--- src/rtl/cpu_controller_pkg.sv ---
// Shared definitions for the cpu_controller slice: state encoding, instruction
// field constants, ALU operation codes and writeback-source codes.
package cpu_controller_pkg;

    typedef enum logic [2:0] {
        S_WAIT      = 3'd0,
        S_DECODE    = 3'd1,
        S_WRITE_IMM = 3'd2,
        S_GET_A     = 3'd3,
        S_GET_B     = 3'd4,
        S_EXEC      = 3'd5,
        S_WRITE_REG = 3'd6,
        S_ERR       = 3'd7
    } state_t;

    typedef enum logic [2:0] {
        K_MOV_IMM = 3'd0,
        K_MOV_REG = 3'd1,
        K_ADD     = 3'd2,
        K_CMP     = 3'd3,
        K_AND     = 3'd4,
        K_MVN     = 3'd5,
        K_ILLEGAL = 3'd7
    } kind_t;

    localparam logic [2:0] OPC_MOV    = 3'b110;
    localparam logic [2:0] OPC_ALU    = 3'b101;

    localparam logic [1:0] OP_MOV_REG = 2'b00;
    localparam logic [1:0] OP_MOV_IMM = 2'b10;
    localparam logic [1:0] OP_ADD     = 2'b00;
    localparam logic [1:0] OP_CMP     = 2'b01;
    localparam logic [1:0] OP_AND     = 2'b10;
    localparam logic [1:0] OP_MVN     = 2'b11;

    localparam logic [1:0] ALUOP_ADD  = 2'b00;
    localparam logic [1:0] ALUOP_SUB  = 2'b01;
    localparam logic [1:0] ALUOP_AND  = 2'b10;
    localparam logic [1:0] ALUOP_NOTB = 2'b11;

    localparam logic [1:0] VSEL_C     = 2'b00;
    localparam logic [1:0] VSEL_IMM8  = 2'b10;

    function automatic logic [15:0] sext5(input logic [4:0] v);
        return {{11{v[4]}}, v};
    endfunction

    function automatic logic [15:0] sext8(input logic [7:0] v);
        return {{8{v[7]}}, v};
    endfunction

endpackage

--- src/rtl/cpu_controller_decode.sv ---
// Purely combinational instruction decoder: splits IR into its fields,
// sign-extends the immediates and classifies the instruction.
module ctrl_decode
    import cpu_controller_pkg::*;
(
    input  logic [15:0] ir_i,
    output logic [2:0]  rn_o,
    output logic [2:0]  rd_o,
    output logic [2:0]  rm_o,
    output logic [1:0]  sh_o,
    output logic [1:0]  op_o,
    output logic [15:0] sximm5_o,
    output logic [15:0] sximm8_o,
    output logic        legal_o,
    output kind_t       kind_o
);

    logic [2:0] opcode;

    assign opcode   = ir_i[15:13];
    assign op_o     = ir_i[12:11];
    assign rn_o     = ir_i[10:8];
    assign rd_o     = ir_i[7:5];
    assign sh_o     = ir_i[4:3];
    assign rm_o     = ir_i[2:0];
    assign sximm5_o = sext5(ir_i[4:0]);
    assign sximm8_o = sext8(ir_i[7:0]);

    always_comb begin
        kind_o = K_ILLEGAL;
        if (opcode == OPC_MOV) begin
            case (op_o)
                OP_MOV_IMM: kind_o = K_MOV_IMM;
                OP_MOV_REG: kind_o = K_MOV_REG;
                default:    kind_o = K_ILLEGAL;
            endcase
        end else if (opcode == OPC_ALU) begin
            case (op_o)
                OP_ADD:  kind_o = K_ADD;
                OP_CMP:  kind_o = K_CMP;
                OP_AND:  kind_o = K_AND;
                default: kind_o = K_MVN;
            endcase
        end
    end

    assign legal_o = (kind_o != K_ILLEGAL);

endmodule

--- src/rtl/cpu_controller.sv ---
// Multi-cycle datapath controller. Build with CTRL_ILLEGAL_TRAP_EN defined to
// trap illegal instructions in ERR (err=1 until reset); otherwise they are skipped.
module cpu_controller
    import cpu_controller_pkg::*;
(
    input  logic        clk,
    input  logic        reset,
    input  logic        s,
    input  logic [15:0] in,
    output logic        w,
    output logic [1:0]  ALUop,
    output logic [1:0]  shift,
    output logic [2:0]  readnum,
    output logic [2:0]  writenum,
    output logic        write,
    output logic        loada,
    output logic        loadb,
    output logic        loadc,
    output logic        loads,
    output logic        asel,
    output logic        bsel,
    output logic [1:0]  vsel,
    output logic [15:0] sximm5,
    output logic [15:0] sximm8,
    output logic        err
);

    state_t      state_q, state_d;
    logic [15:0] ir_q, ir_d;

    logic [2:0]  rn, rd, rm;
    logic [1:0]  sh, op;
    logic        legal;
    kind_t       kind;

    ctrl_decode u_decode (
        .ir_i     (ir_q),
        .rn_o     (rn),
        .rd_o     (rd),
        .rm_o     (rm),
        .sh_o     (sh),
        .op_o     (op),
        .sximm5_o (sximm5),
        .sximm8_o (sximm8),
        .legal_o  (legal),
        .kind_o   (kind)
    );

    assign shift = sh;

    always_ff @(posedge clk or negedge reset) begin
        if (!reset) begin
            state_q <= S_WAIT;
            ir_q    <= '0;
        end else begin
            state_q <= state_d;
            ir_q    <= ir_d;
        end
    end

    always_comb begin
        state_d  = state_q;
        ir_d     = ir_q;
        w        = 1'b0;
        err      = 1'b0;
        ALUop    = ALUOP_ADD;
        readnum  = 3'd0;
        writenum = 3'd0;
        write    = 1'b0;
        loada    = 1'b0;
        loadb    = 1'b0;
        loadc    = 1'b0;
        loads    = 1'b0;
        asel     = 1'b0;
        bsel     = 1'b0;
        vsel     = VSEL_C;

        case (state_q)
            S_WAIT: begin
                w = 1'b1;
                if (s) begin
                    ir_d    = in;
                    state_d = S_DECODE;
                end
            end
            S_DECODE: begin
                if (!legal) begin
`ifdef CTRL_ILLEGAL_TRAP_EN
                    state_d = S_ERR;
`else
                    state_d = S_WAIT;
`endif
                end else begin
                    case (kind)
                        K_MOV_IMM:      state_d = S_WRITE_IMM;
                        K_MOV_REG,
                        K_MVN:          state_d = S_GET_B;
                        default:        state_d = S_GET_A;
                    endcase
                end
            end
            S_WRITE_IMM: begin
                write    = 1'b1;
                writenum = rn;
                vsel     = VSEL_IMM8;
                state_d  = S_WAIT;
            end
            S_GET_A: begin
                readnum = rn;
                loada   = 1'b1;
                state_d = S_GET_B;
            end
            S_GET_B: begin
                readnum = rm;
                loadb   = 1'b1;
                state_d = S_EXEC;
            end
            S_EXEC: begin
                // A register move passes B through the adder with A forced to zero.
                loadc   = 1'b1;
                asel    = (kind == K_MOV_REG);
                ALUop   = (kind == K_MOV_REG) ? ALUOP_ADD : op;
                loads   = (kind == K_CMP);
                state_d = (kind == K_CMP) ? S_WAIT : S_WRITE_REG;
            end
            S_WRITE_REG: begin
                write    = 1'b1;
                writenum = rd;
                vsel     = VSEL_C;
                state_d  = S_WAIT;
            end
            S_ERR: begin
`ifdef CTRL_ILLEGAL_TRAP_EN
                err = 1'b1;
`endif
                state_d = S_ERR;
            end
            default: state_d = S_WAIT;
        endcase
    end

endmodule

--- config.mk ---
export PLATFORM = ihp-sg13g2
export DESIGN_NAME = cpu_controller
export DESIGN_NICKNAME = d
export VERILOG_FILES = /design/src/rtl/cpu_controller_pkg.sv /design/src/rtl/cpu_controller_decode.sv /design/src/rtl/cpu_controller.sv
export SDC_FILE = /design/constraint.sdc
export NUM_CORES = 1
export LEC_CHECK = 0
export BUFFER_PORTS_ARGS = -buffer_cell sg13g2_buf_2
export CORE_UTILIZATION = 42
export CTS_BUF_LIST = sg13g2_buf_4
export DETAILED_ROUTE_END_ITERATION = 7
export GPL_ROUTABILITY_DRIVEN = 0
export PLACE_DENSITY = 0.78
export SLEW_MARGIN = 20
export SYNTH_ARGS = -nofsm -noshare
export SYNTH_HDL_FRONTEND = slang
export SYNTH_SLANG_ARGS = --single-unit
--- constraint.sdc ---
create_clock -name clk -period 0.9 [get_ports clk]
set_input_delay 0 -clock clk [delete_from_list [all_inputs] [get_ports clk]]
set_output_delay 0 -clock clk [all_outputs]
set_load 0.02 [all_outputs]
==> results.sh, run 1 <==
export IMPL_min_period_ns=0.9429
export IMPL_fmax_mhz=1061
export IMPL_worst_r2r_setup_slack_ns=0.01
export IMPL_syn_area_per_cell_sq_um=15.76
export IMPL_h_tree_depth=2
export IMPL_power_total_mw=5.029
export IMPL_synthFlopType="dfrbpq_1"
export IMPL_grt_pass1_wl_um=7120
export IMPL_synth_top_area_cell="dfrbpq_1"
export IMPL_failed_checks="negative setup slack"
export IMPL_worst_endpoint_required_ns=0.90
export IMPL_dp_hpwl_um=3859
export IMPL_fin_skew_ns=0.002761
export IMPL_vias=989
export IMPL_outcome="finished with violations"
export IMPL_grt_max_degree=9
export IMPL_fin_tns_setup_ns=-0.08289
export IMPL_final_antenna_net_count=0
export IMPL_drt_initial_drc_count=49
export IMPL_irDropWorstVdd_mv=14.36
export IMPL_syn2layout_area_growth_pct=40.77
export IMPL_drt_pre_antenna_iters=4
export IMPL_synth_cell_type_count=24
export IMPL_netlist_area_leader_share_pct=45.08
export IMPL_n_tap_cell=0
export IMPL_post_route_period_util_pct=104.8
export IMPL_relSlewSlack_pct=91.06
export IMPL_p_leak_nw=138.0
export IMPL_grt_pass1_vias=982
export IMPL_crit_type="reg2out"
export IMPL_grt_ovfl_total=0
export IMPL_drv_fanout=0
export IMPL_fin_hold_ws_ns=0.01547
export IMPL_antenna_found_initial=0
export IMPL_fillers=248
export IMPL_dp_cells=175
export IMPL_critPathMaxFanout=7
export IMPL_ios=72
export IMPL_cts_buffers=5
export IMPL_die_area_sq_mm=0.01105
export IMPL_fp_dieH_um=105.1
export IMPL_layout_drive_gt1_share_pct=48.50
export IMPL_ys_warn_count=1
export IMPL_hp_start="in[11]"
export IMPL_min_to="ir_q[11]"
export IMPL_slew_violations=0
export IMPL_place_area_sq_mm=0.002480
export IMPL_core_sq_mm=0.004736
export IMPL_cts_sinks=19
export IMPL_ys_top_cells_by_area="dfrbpq_1 (45%), buf_1 (13%), mux2_1 (8.8%)"
export IMPL_final_area_sq_mm=0.002907
export IMPL_maxCapViolations=0
export IMPL_seq_area_frac_synth_pct=45.08
export IMPL_hold_class="in2reg"
export IMPL_syn_area_sq_mm=0.002065
export IMPL_cts_root_buf="buf_4"
export IMPL_hold_path_depth=2
export IMPL_die_w_um=105.1
export IMPL_drc=0
export IMPL_power_density_mw_per_mm2=1730
export IMPL_grt_use_total_pct=6.198
export IMPL_synth_most_common_cell="buf_1"
export IMPL_wl_um=4978
export IMPL_via_per_inst=4.945
export IMPL_worst_pin_slew_ns=0.2241
export IMPL_netlist_instances=131
export IMPL_stdcell_count=200
export IMPL_report_final_hold_viol_count=0
export IMPL_final_nets=220
export IMPL_crit_path_start_kind="register"
export IMPL_rsz0062_at_grt="yes"
export IMPL_pre_cts_ws_ns=-0.03087
export IMPL_r2r_end="ir_q[11]"
export IMPL_ys_seq_elements=19
export IMPL_wl_per_cell_um=24.89
export IMPL_diodes=0
export IMPL_cts_tree="done"
export IMPL_setup_viol=3
export IMPL_rows=18
export IMPL_start_util_pct=43.60
export IMPL_setup_ws_ns=-0.04290
export IMPL_reg2reg_depth=5
export IMPL_clk_pin_slew_ns=0.04
export IMPL_portBuffers=68
export IMPL_fin_util_pct=61.38
export IMPL_worstSkewPairLatency_ns=0.18
export IMPL_cts_buffer_depth=2
export IMPL_crit_arrival_ns=0.94
export IMPL_synth_top_cells_by_count="buf_1 (38), dfrbpq_1 (19), mux2_1 (10)"
export IMPL_cp_end_kind="output port"
export IMPL_rr_startpoint="state_q[0]"
==> where the power goes <==
part	total, mW	internal (mW)	switching (mW)
sequential	2.03	1.74	0.287
combinational	2.62	1.27	1.34
clock	0.387	0.207	0.180
==> per-layer routing <==
layer   share of wire (%)  track usage (%)  routed length [um]
Metal2                 59            17.38                2913
Metal4                1.5                0                  74
Metal3                 40            8.580                1990
Metal5                  0                0                   0
==> registers in the layout, summed over array words and instances, names as in the netlist <==
name,flops
ir_q,16
state_q,3
==> timing repair <==
item                       CTS  global route
pin swaps                    5             9
hold endpoints to repair     4             6
setup buffers                6             4
setup endpoints to repair   14            29
gates resized for setup     15             4
hold buffers                 4             6
==> logic make-up (layout without fill, tap and decap cells) <==
logic type / count (synthesis) / after routing / share of synthesized area [%]
flops: 19 / 19 / 45.08
simple gates: 35 / 35 / 14.85
other cells: 1 / 3 / 0.3515
mux: 16 / 16 / 14.59
buf+inv: 46 / 113 / 18.28
compound gates: 14 / 14 / 6.844
==> worst max-delay path by stage <==
stage / startpoint / end / slack (ns) / depth (start not counted)
2_1_floorplan: state_q[2] / ir_q[7] / -0.1 / 5
3_3_place_gp: state_q[0] / state_q[0] / 0.08 / 5
3_5_place_dp: state_q[0] / state_q[0] / -0.03 / 5
4_1_cts: state_q[0] / readnum[2] / -0.04 / 6
5_1_grt: state_q[0] / readnum[2] / -0.08 / 6
6_report: state_q[0] / readnum[2] / -0.04 / 6
==> critical path: stages, from the launching register on <==
cell and delay (ns):
dfrbpq_2 0.20, buf_8 0.08, nor2b_2 0.11, and2_2 0.13, a22oi_1 0.08, inv_1 0.07, buf_8 0.09
==> placed cells by master, fill, tap and decap left out <==
cell	instances
tielo	3
nand2b_1	2
buf_2	64
nand4_1	1
nor2_2	1
mux2_1	10
a22oi_1	6
nand3b_1	1
dfrbpq_2	4
nand2_1	8
mux2_2	6
dlygate4sd3_1	10
nor2b_1	2
o21ai_1	3
buf_8	6
dfrbpq_1	15
and2_1	4
a21o_1	1
inv_1	7
a21oi_1	4
nand3_1	2
buf_1	19
nor2b_2	3
buf_4	7
nor2_1	4
or2_1	1
and2_2	1
nand2_2	2
nor3_2	3
==> area by class of cell <==
type                            count  area (sq um)  area share, %
Clock buffer                        5         72.58          2.497
Multi-Input combinational cell     65         783.8          26.97
Timing Repair Buffer              101          1052          36.20
Inverter                            6         32.66          1.124
Tie cell                            3         21.77         0.7491
Clock inverter                      1         5.443         0.1873
Sequential cell                    19         938.0          32.27
Note: power is estimated with default switching activity, not from simulation.
==> run 2, diff against run 1 <==
--- a/config.mk
+++ b/config.mk
@@ -6,12 +6,11 @@
 export NUM_CORES = 1
 export LEC_CHECK = 0
 export BUFFER_PORTS_ARGS = -buffer_cell sg13g2_buf_2
-export CORE_UTILIZATION = 42
+export CORE_UTILIZATION = 47
 export CTS_BUF_LIST = sg13g2_buf_4
 export DETAILED_ROUTE_END_ITERATION = 7
 export GPL_ROUTABILITY_DRIVEN = 0
-export PLACE_DENSITY = 0.78
-export SLEW_MARGIN = 20
+export PLACE_DENSITY = 0.83
 export SYNTH_ARGS = -nofsm -noshare
 export SYNTH_HDL_FRONTEND = slang
 export SYNTH_SLANG_ARGS = --single-unit
==> constraint.sdc (replaced) <==
create_clock -name clk -period 0.99 [get_ports clk]
set_input_delay 0 -clock clk [delete_from_list [all_inputs] [get_ports clk]]
set_output_delay 0 -clock clk [all_outputs]
set_load 0.02 [all_outputs]
==> results.sh, run 2 (synthesis results as in run 1) <==
export IMPL_grt_use_total_pct=6.580
export IMPL_hp_start="s"
export IMPL_h_tree_depth=2
export IMPL_clk_pin_slew_ns=0.04
export IMPL_start_util_pct=48.86
export IMPL_fin_skew_ns=0.003483
export IMPL_setup_ws_ns=0.06334
export IMPL_post_route_period_util_pct=93.60
export IMPL_final_nets=204
export IMPL_combinationalPowerShare_pct=50.9
export IMPL_critPathMaxFanout=8
export IMPL_diodes=0
export IMPL_worst_r2r_setup_slack_ns=0.08
export IMPL_p_sw_mw=1.588
export IMPL_n_tap_cell=0
export IMPL_cts_sinks=19
export IMPL_relSlewSlack_pct=91.45
export IMPL_fin_util_pct=63.50
export IMPL_cts_root_buf="buf_4"
export IMPL_drv_fanout=0
export IMPL_layout_commonest_cell="buf_2"
export IMPL_p_int_mw=2.810
export IMPL_crit_arrival_ns=0.93
export IMPL_power_density_mw_per_mm2=1639
export IMPL_rr_startpoint="state_q[1]"
export IMPL_syn2layout_area_growth_pct=29.96
export IMPL_ios=72
export IMPL_outcome="complete, no violations"
export IMPL_wl_per_cell_um=25.79
export IMPL_switching_share_pct=36.12
export IMPL_clkPwrFrac_pct=7.7
export IMPL_rows=17
export IMPL_grt_max_degree=9
export IMPL_drt_initial_drc_count=86
export IMPL_pre_cts_ws_ns=0.02563
export IMPL_cts_buffers=5
export IMPL_r2r_end="state_q[0]"
export IMPL_fp_dieH_um=101.3
export IMPL_worstSkewPairLatency_ns=0.18
export IMPL_mostFrequentLayoutCells="buf_2 (70), dfrbpq_1 (17), mux2_1 (10)"
export IMPL_regMostFlops="ir_q"
export IMPL_min_period_ns=0.9267
export IMPL_hold_class="in2reg"
export IMPL_fmax_mhz=1079
export IMPL_crit_path_start_kind="register"
export IMPL_fin_hold_ws_ns=0.01336
export IMPL_top_regs="ir_q (16), state_q (3)"
export IMPL_drt_pre_antenna_iters=4
export IMPL_wl_um=4746
export IMPL_crit_type="reg2out"
export IMPL_core_sq_mm=0.004226
export IMPL_largest_reg_flops=16
export IMPL_final_antenna_net_count=0
export IMPL_p_leak_nw=116.8
export IMPL_die_w_um=101.3
export IMPL_hold_path_depth=3
export IMPL_die_area_sq_mm=0.01026
export IMPL_seqPwrFrac_pct=41.4
export IMPL_worst_pin_slew_ns=0.2144
export IMPL_grt_pass1_wl_um=7329
export IMPL_worst_endpoint_required_ns=0.99
export IMPL_layout_drive_gt1_share_pct=52.17
export IMPL_vias=943
export IMPL_grt_ovfl_total=0
export IMPL_rsz0062_at_grt="no"
export IMPL_slew_violations=0
export IMPL_cts_tree="done"
export IMPL_min_to="state_q[0]"
export IMPL_grt_pass1_vias=1001
export IMPL_irDropWorstVdd_mv=16.00
export IMPL_portBuffers=68
export IMPL_cts_buffer_depth=2
export IMPL_maxCapViolations=0
export IMPL_via_per_inst=5.125
export IMPL_drc=0
export IMPL_setup_viol=0
export IMPL_dp_hpwl_um=4020
export IMPL_antenna_found_initial=0
export IMPL_report_final_hold_viol_count=0
export IMPL_reg2reg_depth=6
export IMPL_cp_end_kind="output port"
-- run 2: layer usage --
metal / wire, um / track usage (%) / vias to the layer above / part of all wire (%)
Metal2: 2953 / 19.75 / 403 / 62
Metal4: 85 / 0 / 0 / 1.8
Metal1: - / - / 516 / -
Metal3: 1708 / 8.227 / 24 / 36
Metal5: 0 / 0 / - / 0
-- run 2: stage by stage --
step / setup TNS [ns] / instance area [sq um] / power [mW] / instances
floorplan: -0.08850 / 2081 / 3.348 / 133
global placement: 0 / 2448 / 3.855 / 172
detailed placement: 0 / 2448 / 3.939 / 172
CTS: 0 / 2547 / 4.314 / 178
global route: 0 / 2684 / 4.677 / 184
finish: 0 / 2684 / 4.398 / 184
-- run 2: how the worst max path moves through the flow --
stage | cells after the start | start | endpoint
after floorplan | 5 | state_q[2] | ir_q[7]
after global placement | 5 | state_q[0] | state_q[0]
after detailed placement | 6 | state_q[1] | state_q[0]
after CTS | 6 | state_q[0] | readnum[2]
after global routing | 4 | ir_q[15] | loads
final | 6 | state_q[0] | readnum[2]
-- run 2: what timing repair did --
item,in CTS,in global routing
gates cloned,0,0
endpoints found under the setup margin,7,9
gates resized for setup,7,10
hold endpoints to repair,0,5
hold buffers,0,5
setup buffers,0,1
pin swaps,0,2
-- run 2: area by class of cell --
cell class              instances  area (sq um)
fillers                       219          1542
inverters                       6         32.66
tie cells                       3         21.77
flip-flops and latches         19         934.4
clock buffers                   5         72.58
repair buffers                 85         843.7
multi-input cells              65         772.9
clock inverters                 1         5.443
-- run 2: power groups by stage --
stage	registers (mW)	logic, mW	clock network, mW
4_1_cts	1.81	2.15	0.348
2_1_floorplan	1.77	1.58	0
5_1_grt	1.88	2.40	0.395
3_3_place_gp	1.79	2.06	0
6_report	1.82	2.24	0.339
3_5_place_dp	1.82	2.12	0
-- run 2: worst max-delay path: stages (launching register included) --
cell and delay (ns):
dfrbpq_2 0.20, buf_8 0.08, nor2b_2 0.11, and2_2 0.13
a22oi_1 0.08, inv_1 0.04, buf_2 0.10
==> run 3, diff against run 2 <==
--- a/config.mk
+++ b/config.mk
@@ -6,11 +6,13 @@
 export NUM_CORES = 1
 export LEC_CHECK = 0
 export BUFFER_PORTS_ARGS = -buffer_cell sg13g2_buf_2
-export CORE_UTILIZATION = 47
+export CELL_PAD_IN_SITES_DETAIL_PLACEMENT = 0
+export CELL_PAD_IN_SITES_GLOBAL_PLACEMENT = 2
+export CORE_UTILIZATION = 27
 export CTS_BUF_LIST = sg13g2_buf_4
 export DETAILED_ROUTE_END_ITERATION = 7
 export GPL_ROUTABILITY_DRIVEN = 0
-export PLACE_DENSITY = 0.83
+export PLACE_DENSITY = 0.82
 export SYNTH_ARGS = -nofsm -noshare
 export SYNTH_HDL_FRONTEND = slang
 export SYNTH_SLANG_ARGS = --single-unit
==> results.sh, run 3 (synthesis results as in run 1) <==
export IMPL_outcome="complete, no violations"
export IMPL_cp_slowest_stage_delay_ns=0.22
export IMPL_final_area_sq_mm=0.002789
export IMPL_switching_share_pct=36.72
export IMPL_fin_tns_setup_ns=0
export IMPL_layout_drive_gt1_share_pct=46.97
export IMPL_ios=72
export IMPL_relSlewSlack_pct=90.94
export IMPL_wl_per_cell_um=24.64
export IMPL_crit_type="reg2out"
export IMPL_grt_use_total_pct=4.439
export IMPL_setup_viol=0
export IMPL_grt_ovfl_total=0
export IMPL_regMostFlops="ir_q"
export IMPL_fillers=469
export IMPL_fp_dieH_um=122.5
export IMPL_use_metal3_pct=7.744
export IMPL_start_util_pct=28.58
export IMPL_p_sw_mw=1.610
export IMPL_cts_sinks=19
export IMPL_die_w_um=122.5
export IMPL_multi_input_area_sq_um=772.9
export IMPL_wl_um=4879
export IMPL_p_leak_nw=294.8
export IMPL_use_metal2_pct=10.31
export IMPL_via_per_inst=5.005
export IMPL_wl_metal4_um=0
export IMPL_worstSkewPairLatency_ns=0.19
export IMPL_gr_max_usage_layer="Metal2"
export IMPL_worst_pin_slew_ns=0.2272
export IMPL_rows=22
export IMPL_place_area_sq_mm=0.002433
export IMPL_grt_pass1_wl_um=7308
export IMPL_cts_tree="done"
export IMPL_h_tree_depth=2
export IMPL_clk_pin_slew_ns=0.04
export IMPL_fmax_mhz=1090
export IMPL_cts_buffers=5
export IMPL_power_density_mw_per_mm2=1573
export IMPL_die_area_sq_mm=0.01499
export IMPL_drt_pre_antenna_iters=4
export IMPL_combinationalPowerShare_pct=49.4
export IMPL_crit_arrival_ns=0.92
export IMPL_hold_class="in2reg"
export IMPL_worst_endpoint_required_ns=0.99
export IMPL_cpMaxStageDelayCell="dfrbpq_1"
export IMPL_crit_family="simple AND/OR/NAND/NOR gates"
export IMPL_syn2layout_area_growth_pct=35.06
export IMPL_vias=991
export IMPL_core_sq_mm=0.007225
export IMPL_final_antenna_net_count=0
export IMPL_post_route_period_util_pct=92.71
export IMPL_dr_wl_metal3_um=2504
export IMPL_top_regs="ir_q (16), state_q (3)"
export IMPL_crit_chain="nor2b_2, nand3_1, nor3_1, buf_2"
export IMPL_cp_end_kind="output port"
export IMPL_slew_violations=0
export IMPL_dp_hpwl_um=4015
export IMPL_stdcell_count=198
export IMPL_diodes=0
export IMPL_report_final_hold_viol_count=0
export IMPL_maxCapViolations=0
export IMPL_n_tap_cell=0
export IMPL_cts_buffer_depth=2
export IMPL_rr_startpoint="state_q[1]"
export IMPL_setup_ws_ns=0.07221
export IMPL_drv_fanout=0
export IMPL_drc=0
export IMPL_power_total_mw=4.385
export IMPL_cts_root_buf="buf_4"
export IMPL_crit_path_start_kind="register"
export IMPL_layout_commonest_cell="buf_2"
export IMPL_clkPwrFrac_pct=8.2
export IMPL_irDropWorstVdd_mv=8.379
export IMPL_dp_cells=172
export IMPL_seqPwrFrac_pct=42.4
export IMPL_final_nets=218
export IMPL_fin_hold_ws_ns=0.01786
export IMPL_mostFrequentLayoutCells="buf_2 (70), buf_1 (18), dfrbpq_1 (16)"
export IMPL_hp_start="in[4]"
export IMPL_metal2_length_um=2375
export IMPL_grtUsagemetal4_pct=0
export IMPL_critPathMaxFanout=4
export IMPL_register_area_sq_um=936.2
export IMPL_portBuffers=68
export IMPL_cp_num_buf_inv=1
export IMPL_largest_reg_flops=16
export IMPL_p_int_mw=2.775
export IMPL_fin_util_pct=38.60
export IMPL_pre_cts_ws_ns=0.08991
export IMPL_grt_pass1_vias=1010
export IMPL_drt_initial_drc_count=43
export IMPL_grt_max_degree=9
export IMPL_min_period_ns=0.9178
export IMPL_fin_skew_ns=0.003656
export IMPL_cp_startpoint="ir_q[15]"
export IMPL_antenna_found_initial=0
run 3: cell types whose count changed in the layout (fill, tap and decap cells not counted), sizes merged:
cell / before / now
buf: 85 / 93
dlygate4sd3: 5 / 11
run 3: what timing repair did:
action / in CTS / in global routing
gates resized for setup: 4 / 6
pin swaps: 0 / 3
endpoints found under the setup margin: 7 / 11
hold buffers: 7 / 4
setup buffers: 0 / 9
endpoints found under the hold margin: 7 / 4
run 3: path summary, 6_finish.rpt:
kind / to / slack [ns] / cells past startpoint
hold reg to reg: ir_q[10] / 0.33 / 1
hold / removal: ir_q[4] / 0.02 / 2
setup reg to reg: ir_q[2] / 0.10 / 4
setup / recovery: loads / 0.07 / 4
min in group asynchronous: ir_q[5] / 0.04 / 1
max in group asynchronous: ir_q[14] / 0.65 / 2
run 3: layout make-up:
| type | count | area share [%] |
|---|---|---|
| inverters | 6 | 1.236 |
| clock inverters | 1 | 0.1952 |
| tie cells | 3 | 0.7807 |
| flip-flops and latches | 19 | 33.57 |
| multi-input cells | 65 | 27.72 |
| repair buffers | 99 | 33.90 |
| clock buffers | 5 | 2.602 |
run 3: layer usage:
metal   vias up  share of wire [%]
Metal1      541                  -
Metal2      450                 49
Metal3        0                 51
Metal4        0                  0
Metal5        -                  0
run 3: power groups by stage:
stage               clock [mW]  sequential [mW]  combinational (mW)
global route             0.412             1.92                2.31
global placement             0             1.84                2.04
floorplan                    0             1.77                1.58
CTS                      0.372             1.86                2.08
detailed placement           0             1.86                2.04
finish                   0.358             1.86                2.17
run 3: worst reg2reg max path, stage by stage (launching register included):
cell	delay, ns
dfrbpq_2	0.22
nor3_2	0.15
nand2_2	0.09
buf_1	0.15
mux2_2	0.17
